--- config.mk ---
export PLATFORM = asap7
export DESIGN_NAME = key_sched_ctrl
export DESIGN_NICKNAME = d
export VERILOG_FILES = /design/src/rtl/aes_pkg.sv /design/src/rtl/round_key_file.sv /design/src/rtl/key_sched_ctrl.sv
export SDC_FILE = /design/constraint.sdc
export NUM_CORES = 2
export LEC_CHECK = 0
export ABC_AREA = 0
export ABC_CLOCK_PERIOD_IN_PS = 412
export BUFFER_PORTS_ARGS = -buffer_cell BUFx4_ASAP7_75t_R
export CELL_PAD_IN_SITES_DETAIL_PLACEMENT = 1
export CELL_PAD_IN_SITES_GLOBAL_PLACEMENT = 1
export CORE_ASPECT_RATIO = 1.5
export CORE_UTILIZATION = 53
export CORNER = BC
export DETAILED_ROUTE_END_ITERATION = 16
export PLACE_DENSITY = 0.86
export REMOVE_ABC_BUFFERS = 1
export SYNTH_ARGS = -nofsm -noshare
export SYNTH_HDL_FRONTEND = slang
export SYNTH_SLANG_ARGS = --single-unit
--- constraint.sdc ---
# times in ps, capacitances in fF
create_clock -name clk -period 412 [get_ports clk]
set_input_delay 20.6 -clock clk [delete_from_list [all_inputs] [get_ports clk]]
set_output_delay 20.6 -clock clk [all_outputs]
set_load 1 [all_outputs]
--- src/rtl/aes_pkg.sv ---
// ---------------------------------------------------------------------------
// aes_pkg
// Shared definitions for the AES-128 key-schedule sequencer:
//   KEY_LEN / WORD_LEN / NUM_ROUNDS  - key, Rcon word and round-count sizes
//   RK_DEPTH / RK_AW                 - round-key file depth and index width
//   RCON                             - rc byte for rounds 1..NUM_ROUNDS
//   ks_state_e                       - sequencer FSM states
//   rcon_word()                      - {rc, 24'h0} for a 1-based round number
// ---------------------------------------------------------------------------
package aes_pkg;

  localparam int KEY_LEN    = 128;
  localparam int WORD_LEN   = 32;
  localparam int NUM_ROUNDS = 10;
  localparam int RK_DEPTH   = NUM_ROUNDS + 1;
  localparam int RK_AW      = 4;

  localparam logic [7:0] RCON [NUM_ROUNDS] = '{
    8'h01, 8'h02, 8'h04, 8'h08, 8'h10,
    8'h20, 8'h40, 8'h80, 8'h1b, 8'h36
  };

  typedef enum logic [1:0] {
    IDLE,
    ISSUE,
    WAIT,
    DONE
  } ks_state_e;

  // Round numbers are 1-based; anything outside 1..NUM_ROUNDS yields zero.
  function automatic logic [WORD_LEN-1:0] rcon_word(input logic [RK_AW-1:0] rnd);
    rcon_word = '0;
    if (rnd >= RK_AW'(1) && rnd <= RK_AW'(NUM_ROUNDS)) begin
      rcon_word = {RCON[rnd - RK_AW'(1)], {(WORD_LEN - 8){1'b0}}};
    end
  endfunction

endpackage

--- src/rtl/round_key_file.sv ---
// ---------------------------------------------------------------------------
// round_key_file
// RK_DEPTH x KEY_LEN register file holding round keys 0..NUM_ROUNDS.
//   clk, reset       - rising-edge clock, synchronous active-high clear
//   wr_en/wr_addr/wr_data - synchronous write port
//   rd_addr          - read index; out-of-range indices read as zero
//   rd_key           - registered read data (one-cycle latency)
// A read of an entry in its write cycle returns the old contents.
// ---------------------------------------------------------------------------
module round_key_file
  import aes_pkg::*;
(
  input  logic               clk,
  input  logic               reset,
  input  logic               wr_en,
  input  logic [RK_AW-1:0]   wr_addr,
  input  logic [KEY_LEN-1:0] wr_data,
  input  logic [RK_AW-1:0]   rd_addr,
  output logic [KEY_LEN-1:0] rd_key
);

  logic [KEY_LEN-1:0] rk_q [RK_DEPTH];
  logic [KEY_LEN-1:0] rk_d [RK_DEPTH];
  logic [KEY_LEN-1:0] rd_key_q;
  logic [KEY_LEN-1:0] rd_key_d;

  always_comb begin
    rk_d = rk_q;
    if (wr_en && wr_addr <= RK_AW'(NUM_ROUNDS)) begin
      rk_d[wr_addr] = wr_data;
    end
    // Reading rk_q (not rk_d) gives old-data behaviour on a same-cycle write.
    rd_key_d = '0;
    if (rd_addr <= RK_AW'(NUM_ROUNDS)) begin
      rd_key_d = rk_q[rd_addr];
    end
  end

  always_ff @(posedge clk) begin
    if (reset) begin
      // NOTE: this storage is flop-based and must read zero after reset, so
      // every entry is cleared explicitly; a RAM macro could not do this.
      for (int i = 0; i < RK_DEPTH; i++) begin
        rk_q[i] <= '0;
      end
      rd_key_q <= '0;
    end else begin
      rk_q     <= rk_d;
      rd_key_q <= rd_key_d;
    end
  end

  assign rd_key = rd_key_q;

endmodule

--- src/rtl/key_sched_ctrl.sv ---
// ---------------------------------------------------------------------------
// key_sched_ctrl
// AES-128 key-schedule sequencer. On start it stores key_in as round key 0,
// then drives the external single-round GenKey stage NUM_ROUNDS times, each
// time presenting the previous round key and the round's Rcon word, and
// stores every returned key in the round-key file.
//   clk, reset      - rising-edge clock, synchronous active-high reset
//   start, key_in   - begin expansion (accepted only when idle)
//   busy            - expansion in progress (ISSUE/WAIT/DONE)
//   done            - one-cycle pulse when all round keys are stored
//   keys_valid      - level, round-key file complete
//   gk_valid_in, gk_key_in, gk_rcon    - request to GenKey
//   gk_round_key, gk_valid_out         - result from GenKey
//   rd_addr, rd_key - registered round-key read port
// All outputs are registered.
// ---------------------------------------------------------------------------
module key_sched_ctrl
  import aes_pkg::*;
(
  input  logic                clk,
  input  logic                reset,
  input  logic                start,
  input  logic [KEY_LEN-1:0]  key_in,
  output logic                busy,
  output logic                done,
  output logic                keys_valid,
  output logic                gk_valid_in,
  output logic [KEY_LEN-1:0]  gk_key_in,
  output logic [WORD_LEN-1:0] gk_rcon,
  input  logic [KEY_LEN-1:0]  gk_round_key,
  input  logic                gk_valid_out,
  input  logic [RK_AW-1:0]    rd_addr,
  output logic [KEY_LEN-1:0]  rd_key
);

  ks_state_e            state_q, state_d;
  logic [RK_AW-1:0]     round_q, round_d;
  logic                 busy_q, busy_d;
  logic                 done_q, done_d;
  logic                 keys_valid_q, keys_valid_d;
  logic                 gk_valid_in_q, gk_valid_in_d;
  logic [KEY_LEN-1:0]   gk_key_in_q, gk_key_in_d;
  logic [WORD_LEN-1:0]  gk_rcon_q, gk_rcon_d;

  logic                 wr_en;
  logic [RK_AW-1:0]     wr_addr;
  logic [KEY_LEN-1:0]   wr_data;

  always_comb begin
    // NOTE: every signal assigned here gets a default first, so no path
    // leaves one unassigned and no latch is inferred.
    state_d      = state_q;
    round_d      = round_q;
    keys_valid_d = keys_valid_q;
    gk_key_in_d  = gk_key_in_q;
    gk_rcon_d    = gk_rcon_q;
    wr_en        = 1'b0;
    wr_addr      = '0;
    wr_data      = '0;

    unique case (state_q)
      IDLE: begin
        if (start) begin
          wr_en        = 1'b1;
          wr_addr      = '0;
          wr_data      = key_in;
          round_d      = RK_AW'(1);
          keys_valid_d = 1'b0;
          // The previous round key for round 1 is the cipher key itself, so
          // it is presented directly rather than read back from the file.
          gk_key_in_d  = key_in;
          gk_rcon_d    = rcon_word(RK_AW'(1));
          state_d      = ISSUE;
        end
      end
      ISSUE: begin
        state_d = WAIT;
      end
      WAIT: begin
        if (gk_valid_out) begin
          wr_en   = 1'b1;
          wr_addr = round_q;
          wr_data = gk_round_key;
          if (round_q == RK_AW'(NUM_ROUNDS)) begin
            state_d = DONE;
          end else begin
            round_d     = round_q + RK_AW'(1);
            gk_key_in_d = gk_round_key;
            gk_rcon_d   = rcon_word(round_q + RK_AW'(1));
            state_d     = ISSUE;
          end
        end
      end
      DONE: begin
        keys_valid_d = 1'b1;
        state_d      = IDLE;
      end
      default: state_d = IDLE;
    endcase

    // Outputs are decoded from the next state so they line up with it.
    busy_d        = (state_d != IDLE);
    done_d        = (state_d == DONE);
    gk_valid_in_d = (state_d == ISSUE);
  end

  always_ff @(posedge clk) begin
    // NOTE: sequential state uses non-blocking assignments so every flop
    // samples the pre-edge values regardless of statement order.
    if (reset) begin
      state_q       <= IDLE;
      round_q       <= '0;
      busy_q        <= 1'b0;
      done_q        <= 1'b0;
      keys_valid_q  <= 1'b0;
      gk_valid_in_q <= 1'b0;
      gk_key_in_q   <= '0;
      gk_rcon_q     <= '0;
    end else begin
      state_q       <= state_d;
      round_q       <= round_d;
      busy_q        <= busy_d;
      done_q        <= done_d;
      keys_valid_q  <= keys_valid_d;
      gk_valid_in_q <= gk_valid_in_d;
      gk_key_in_q   <= gk_key_in_d;
      gk_rcon_q     <= gk_rcon_d;
    end
  end

  round_key_file u_rk_file (
    .clk     (clk),
    .reset   (reset),
    .wr_en   (wr_en),
    .wr_addr (wr_addr),
    .wr_data (wr_data),
    .rd_addr (rd_addr),
    .rd_key  (rd_key)
  );

  assign busy        = busy_q;
  assign done        = done_q;
  assign keys_valid  = keys_valid_q;
  assign gk_valid_in = gk_valid_in_q;
  assign gk_key_in   = gk_key_in_q;
  assign gk_rcon     = gk_rcon_q;

endmodule

**Word level (Yosys, flattened, before mapping)**

Memory sizes are Yosys's and may differ from the RTL's.
Cells that the tools add are included.

- Logic and storage cells: 89
- Output and inout port bits: 292
- Input port bits: 264
- Memories: 1
- Register bits after elaboration: 1706
- Bits in read-only memories: 128

- Equal/unequal tests: 9
- Order comparisons: 8
- Mux-type cells: 35
- Reductions and logical operators: 10
- Bitwise gates (word level): 4
- $add $sub $neg: 2

Memory list:

| name | words | bits a word | read ports | clocked after Yosys merged registers in | wr ports | RTL line | RTL |
|---|---|---|---|---|---|---|---|
| (name not given) | 16 | 8 | 1 | 0 | 0 | aes_pkg.sv:34 | `rcon_word = {RCON[rnd - RK_AW'(1)], {(WORD_LEN - 8){1'b0}}};` |

Operators with widths:

| kind | count |
|---|---|
| bitwise mux 1408 bit | 1 |
| two-way mux 128 bit | 8 |
| binary-select mux 128 bit (select 4 bit) | 1 |
| demux 128 bit (select 4 bit) | 1 |
| one-hot mux 128 bit (2 select lines) | 2 |
| two-way mux 32 bit | 4 |
| one-hot mux 32 bit (2 select lines) | 1 |
| two-way mux 4 bit | 5 |
| two-way mux 8 bit | 2 |
| greater-or-equal comparator 5 bit (second input constant) | 3 |
| NOT 4 -> 5 bit | 3 |
| less-or-equal comparator 4 bit (second input constant) | 3 |
| one-hot mux 2 bit (4 select lines) | 1 |
| one-hot mux 4 bit (2 select lines) | 1 |
| equality test 2 bit (second input constant) | 3 |
| two-way mux 2 bit | 3 |
| != test 2 bit (second input constant) | 3 |
| nonzero test 2 bit | 3 |
| less-than comparator 5 x 1 -> 1 bit (second input constant) | 1 |
| adder 4 x 1 -> 4 bit (second input constant) | 1 |
| equality test 2 x 1 -> 1 bit (second input constant) | 2 |
| equality test 4 bit (second input constant) | 1 |
| greater-or-equal comparator 4 x 1 -> 1 bit (second input constant) | 1 |
| one-hot mux 1 bit (2 select lines) | 2 |
| other kinds (8) | 12 |

**Logic depth before layout (Yosys ltp)**

- Depth in word-level cells: 10
- Depth in mapped cells: 9

**Cells and area by module**

Synthesis repeated with hierarchy kept, for this count alone.

- Cell total of the unflattened synthesis: 8185
- Area, all modules: 1139.777 um^2

By module, submodules not included:

| module | cells an instance | instances | area an instance (um^2) | sequential area each (um^2) |
|---|---|---|---|---|
| round_key_file | 7155 | 1 | 1018.850 | 447.898 |
| key_sched_ctrl | 1030 | 1 | 120.927 | 42.574 |

**Least setup slack after synthesis**

No wires, ideal clock.

- Path kind: register to register
- Start: register state_q[0]
- End: register u_rk_file.rk_q[1029] in the netlist's numbering
- Arrival time: 198.8 ps
- Cell stages (with the launch flop): 9
- Setup slack: 198.0 ps
- Setup time: 15.2 ps
- Buffers on the path: 3
- Period minus slack after synthesis: 214.0 ps
- Data required time: 396.8 ps
- Cell sequence: DFFHQNx1 INVx2 OR3x1 BUFx6f OR4x2 BUFx12f BUFx12f NAND2x1 OA211x2

- Word-level cells in the longest chain between the ends: 8
- Elaborated cells between the ends (all ways): 14

Ends and longest elaborated chain:

| item | RTL line | RTL |
|---|---|---|
| from (decl) | key_sched_ctrl.sv:36 | `ks_state_e state_q, state_d;` |
| from (signal assigned) | key_sched_ctrl.sv:120 | `state_q <= state_d;` |
| equality test 2 bit | key_sched_ctrl.sv:61 | `unique case (state_q)` |
| two-way mux 4 bit | n/a |  |
| NOT 4 -> 5 bit (not written as such) | round_key_file.sv:30 | `rk_d[wr_addr] = wr_data;` |
| greater-or-equal comparator 5 bit (not written as such) / less-than comparator 5 x 1 -> 1 bit (equally long branches) | round_key_file.sv:30 |  |
| logical AND 1 bit (not written as such) | round_key_file.sv:30 |  |
| two-way mux 128 bit (not written as such) | round_key_file.sv:30 |  |
| demux 128 bit (select 4 bit) | round_key_file.sv:30 |  |
| bitwise mux 1408 bit | round_key_file.sv:30 |  |
| to (signal assigned) | round_key_file.sv:48 | `rk_q <= rk_d;` |
| to (decl) | round_key_file.sv:22 | `logic [KEY_LEN-1:0] rk_q [RK_DEPTH];` |

Parallel ways exist; a longest one is shown, timed or not.
A chain may end at the register's enable or synchronous reset.

**Final worst setup path**

- Start: register state_q[1]
- End: register gk_key_in_q[53], in the netlist gk_key_in[53]

- Word-level cells in the longest chain between the ends: 3
- Elaborated cells between the ends (all ways): 8

Ends and longest elaborated chain:

| item | RTL line | RTL |
|---|---|---|
| equality test 2 bit / zero test 2 bit (equally long branches) | key_sched_ctrl.sv:61 |  |
| != test 2 bit (no line) / nonzero test 2 bit (equally long branches) | n/a |  |
| AND reduction 4 bit (no line) | n/a |  |
| to (signal assigned) | key_sched_ctrl.sv:126 | `gk_key_in_q <= gk_key_in_d;` |
| to (decl) | key_sched_ctrl.sv:42 | `logic [KEY_LEN-1:0] gk_key_in_q, gk_key_in_d;` |

Parallel ways exist; a longest one is shown, timed or not.

==> impl_metrics.yaml <==
status:
  run_status: "finished, violations left"
  violations: "slew limit, setup timing"
grt:
  use_m3_pct: 35.9
  grt_pass1_vias: 81000
  grt_usage_pct: 16.1
  m2_usage_pct: 36.5
  grt-ovfl-total: 0
  grt_first_pass_wirelength_um: 47600
  grt_util_m4_pct: 2.83
  grt_max_degree: 143
  top_usage_layer: "M2"
worst_setup_path:
  cp_max_fo: 42
  regToRegSetupSlack_ps: -8
  startpoint_type: "flop"
  r2r_start: "state_q[1]"
  r2r_cells: 8
  crit_arrival_ps: 493
  critical_path_class: "reg2reg"
  cp.required_ps: 486
  worst_r2r_endpoint: "gk_key_in[53]"
  endpoint_kind: "flop"
floorplanning:
  std_cell_rows: 208
  die_y_um: 58.4
  die_x_um: 39.6
  dieArea_mm2: 0.00231
  initial_utilization_pct: 53.2
  fp.coreArea_mm2: 0.00211
  ios: 556
synthesis:
  ys_seq_area_share_pct: 43.7
  synthCells: 8183
  synthArstFlopShare_pct: 0
  ys_types: 32
  synth-seq-cells: 1682
  synth.cell_area_mm2: 0.00112
  synthFlopType: "DFFHQNx1"
  syn_avg_cell_area_um2: 0.137
  ys_warn_count: 1
timing:
  rsz0062_at_grt: "no"
  final.min_clock_period_ps: 420
  hold_ws_ps: 14.1
  setup-violations-final: 10
  timing.final.crit_share_pct: 102
  skew_ps: 13.0
  slew_viol_final: 22
  timing.fmax_mhz: 2380
  hold_viol_final: 0
  relSlewSlack_pct: -6.94
  finalWorstSetupSlack_ps: -7.57
  tightest_slew_ps: 342
clock_tree:
  clockRootBuffer: "BUFx16f"
  clk_latency_ps: 85
  cts_max_level: 3
  cts_buffers: 79
  path_clk_slew_ps: 21
  cts.path.max_buffers: 3
  cts_setup_buffers: 0
  cts_tree: "built"
  clock_sinks: 1682
route:
  drt_iter0_drc: 2640
  wl_m2_um: 10900
  wl_m3_um: 17000
  detail-route-antenna-nets: 0
  drc: 0
  wl_um: 32300
  wl_per_cell_um: 3.36
  via_per_inst: 8.96
  dr.pass1.iters: 5
  num_vias: 86200
  wl_m4_um: 3690
placement:
  gp_congestion: 0.573
  dp_slack_ps: 71.0
  place_inst: 8519
  hpwl_um: 17900
  portBuffers: 531
cells_and_area:
  seq_area_um2: 490
  multi_input_area_um2: 537
  n_antenna_cell: 0
  layout.nets: 9305
  layoutNonFillerInstCount: 9619
  drive_above_1_share_pct: 47.0
  synthToLayoutAreaGrowth_pct: 11.5
  n_fill_cell: 14200
  final_core_util_pct: 59.4
power_and_ir_drop:
  powerDensity_mw_per_mm2: 10800
  leakage_nw: 845
  peakVddDrop_mv: 8.44
min_path:
  worstHoldEndpoint: "u_rk_file.rk_q[209]"
  hold_class: "in2reg"
  hold_start: "gk_round_key[81]"
  whs_path_depth: 4
flow_run:
  drv_cap: 0
-- placed cells by master (no fill, tap or decap), drive strengths merged --
| cell | synthesis | layout |
|---|---|---|
| AND2 | 650 | 650 |
| AND3 | 87 | 87 |
| AND4 | 4 | 4 |
| AO21 | 599 | 599 |
| AO22 | 84 | 84 |
| AO221 | 3 | 3 |
| AO222 | 45 | 45 |
| AO32 | 264 | 264 |
| AOI21 | 128 | 128 |
| AOI22 | 128 | 128 |
| BUF | 984 | 1862 |
| CKINVDC | 0 | 2 |
| DFFHQN | 1682 | 1682 |
| INV | 280 | 292 |
| NAND2 | 1291 | 1291 |
| NOR2 | 135 | 135 |
| NOR3 | 1 | 1 |
| OA21 | 131 | 131 |
| OA211 | 1413 | 1413 |
| OAI21 | 2 | 2 |
| OAI22 | 128 | 128 |
| OR2 | 129 | 129 |
| OR3 | 10 | 10 |
| OR4 | 4 | 4 |
| TIELO | 1 | 24 |
-- critical path, cell delays in order, from the launching register on --
cell      delay, ps
DFFHQNx1         65
INVx2            23
BUFx3            31
BUFx4f           59
AND3x1           27
AO21x1           17
BUFx2            14
AO22x1           17
BUFx2            14
-- worst max-delay path by stage --
stage | from | to | slack, ps | depth (start not counted)
6_report | state_q[1] | gk_key_in[53] | -8 | 8
5_1_grt | state_q[1] | gk_key_in[53] | 4 | 8
4_1_cts | state_q[1] | gk_key_in[12] | 35 | 8
3_5_place_dp | state_q[1] | gk_key_in[10] | 71 | 6
3_3_place_gp | state_q[1] | gk_key_in[80] | 81 | 6
2_1_floorplan | reset | gk_key_in[100] | -1745 | 3
-- where the power goes --
part	internal, mW	switching, mW	total (mW)
logic	0.914	0.991	1.90
clock network	3.03	2.21	5.24
registers	6.31	0.0622	6.38
-- metal layers --
layer	up-vias	share of wire, %
M1	30500	-
M2	48200	34
M3	6867	53
M4	633	11
M5	4	2.1
M6	4	0
M7	-	0.015
-- cell type report --
type / instances / area share [%]
tie: 24 / 0.0839
multi-input combinational: 5236 / 42.9
timing repair buffer: 1738 / 12.1
tap: 521 / 1.21
sequential: 1682 / 39.2
clock buffer: 124 / 3.34
clock inverter: 14 / 0.149
inverter: 280 / 0.989
-- flip-flops by register name (all words and copies together), names as in the netlist --
register	flops
gk_rcon	8
gk_valid_in	1
u_rk_file.rk_q	1408
busy	1
done	1
round_q	4
state_q	2
gk_key_in	128
keys_valid	1
u_rk_file.rd_key	128
-- repair_timing --
item                                    CTS  global route
gates resized for setup                   0             2
setup endpoints to repair                 0             2
endpoints found under the hold margin  1521             0
hold buffers                            961             0
-- per-stage QoR --
stage	power, mW	setup TNS, ps	area [um2]
2_1_floorplan	7.83	-2660890	1040
3_3_place_gp	8.17	0	1140
3_5_place_dp	8.19	0	1140
4_1_cts	13.5	0	1250
5_1_grt	13.7	0	1250
6_report	13.5	-41.1	1250
-- cell families (layout without fill, tap and decap cells) --
group                  Yosys count  count (layout)  synth area share, %
other                            1              24              0.00390
DFF                           1682            1682                 43.7
AOI/OAI and AO/OA             2925            2925                 29.7
and+or+nand+nor               2311            2311                 18.0
buffers and inverters         1264            2156                 8.55
-- synthesized netlist by cell type (87+ instances only) --
cell type  instances  area (um2)
AO32x1           264        30.8
INVx1            277        12.1
OA211x2         1413         165
AO21x1           599        52.4
AOI21x1          128        14.9
DFFHQNx1        1682         490
OR2x2            129        11.3
AND2x2           648        56.7
NOR2x1           135        11.8
AOI22x1          128        18.7
OA21x2           131        13.4
AND3x1            87        7.61
NAND2x1         1291         113
OAI22x1          128        18.7
BUFx3            214        18.7
BUFx2            706        51.5
Note: power is estimated with default switching activity, not from simulation.
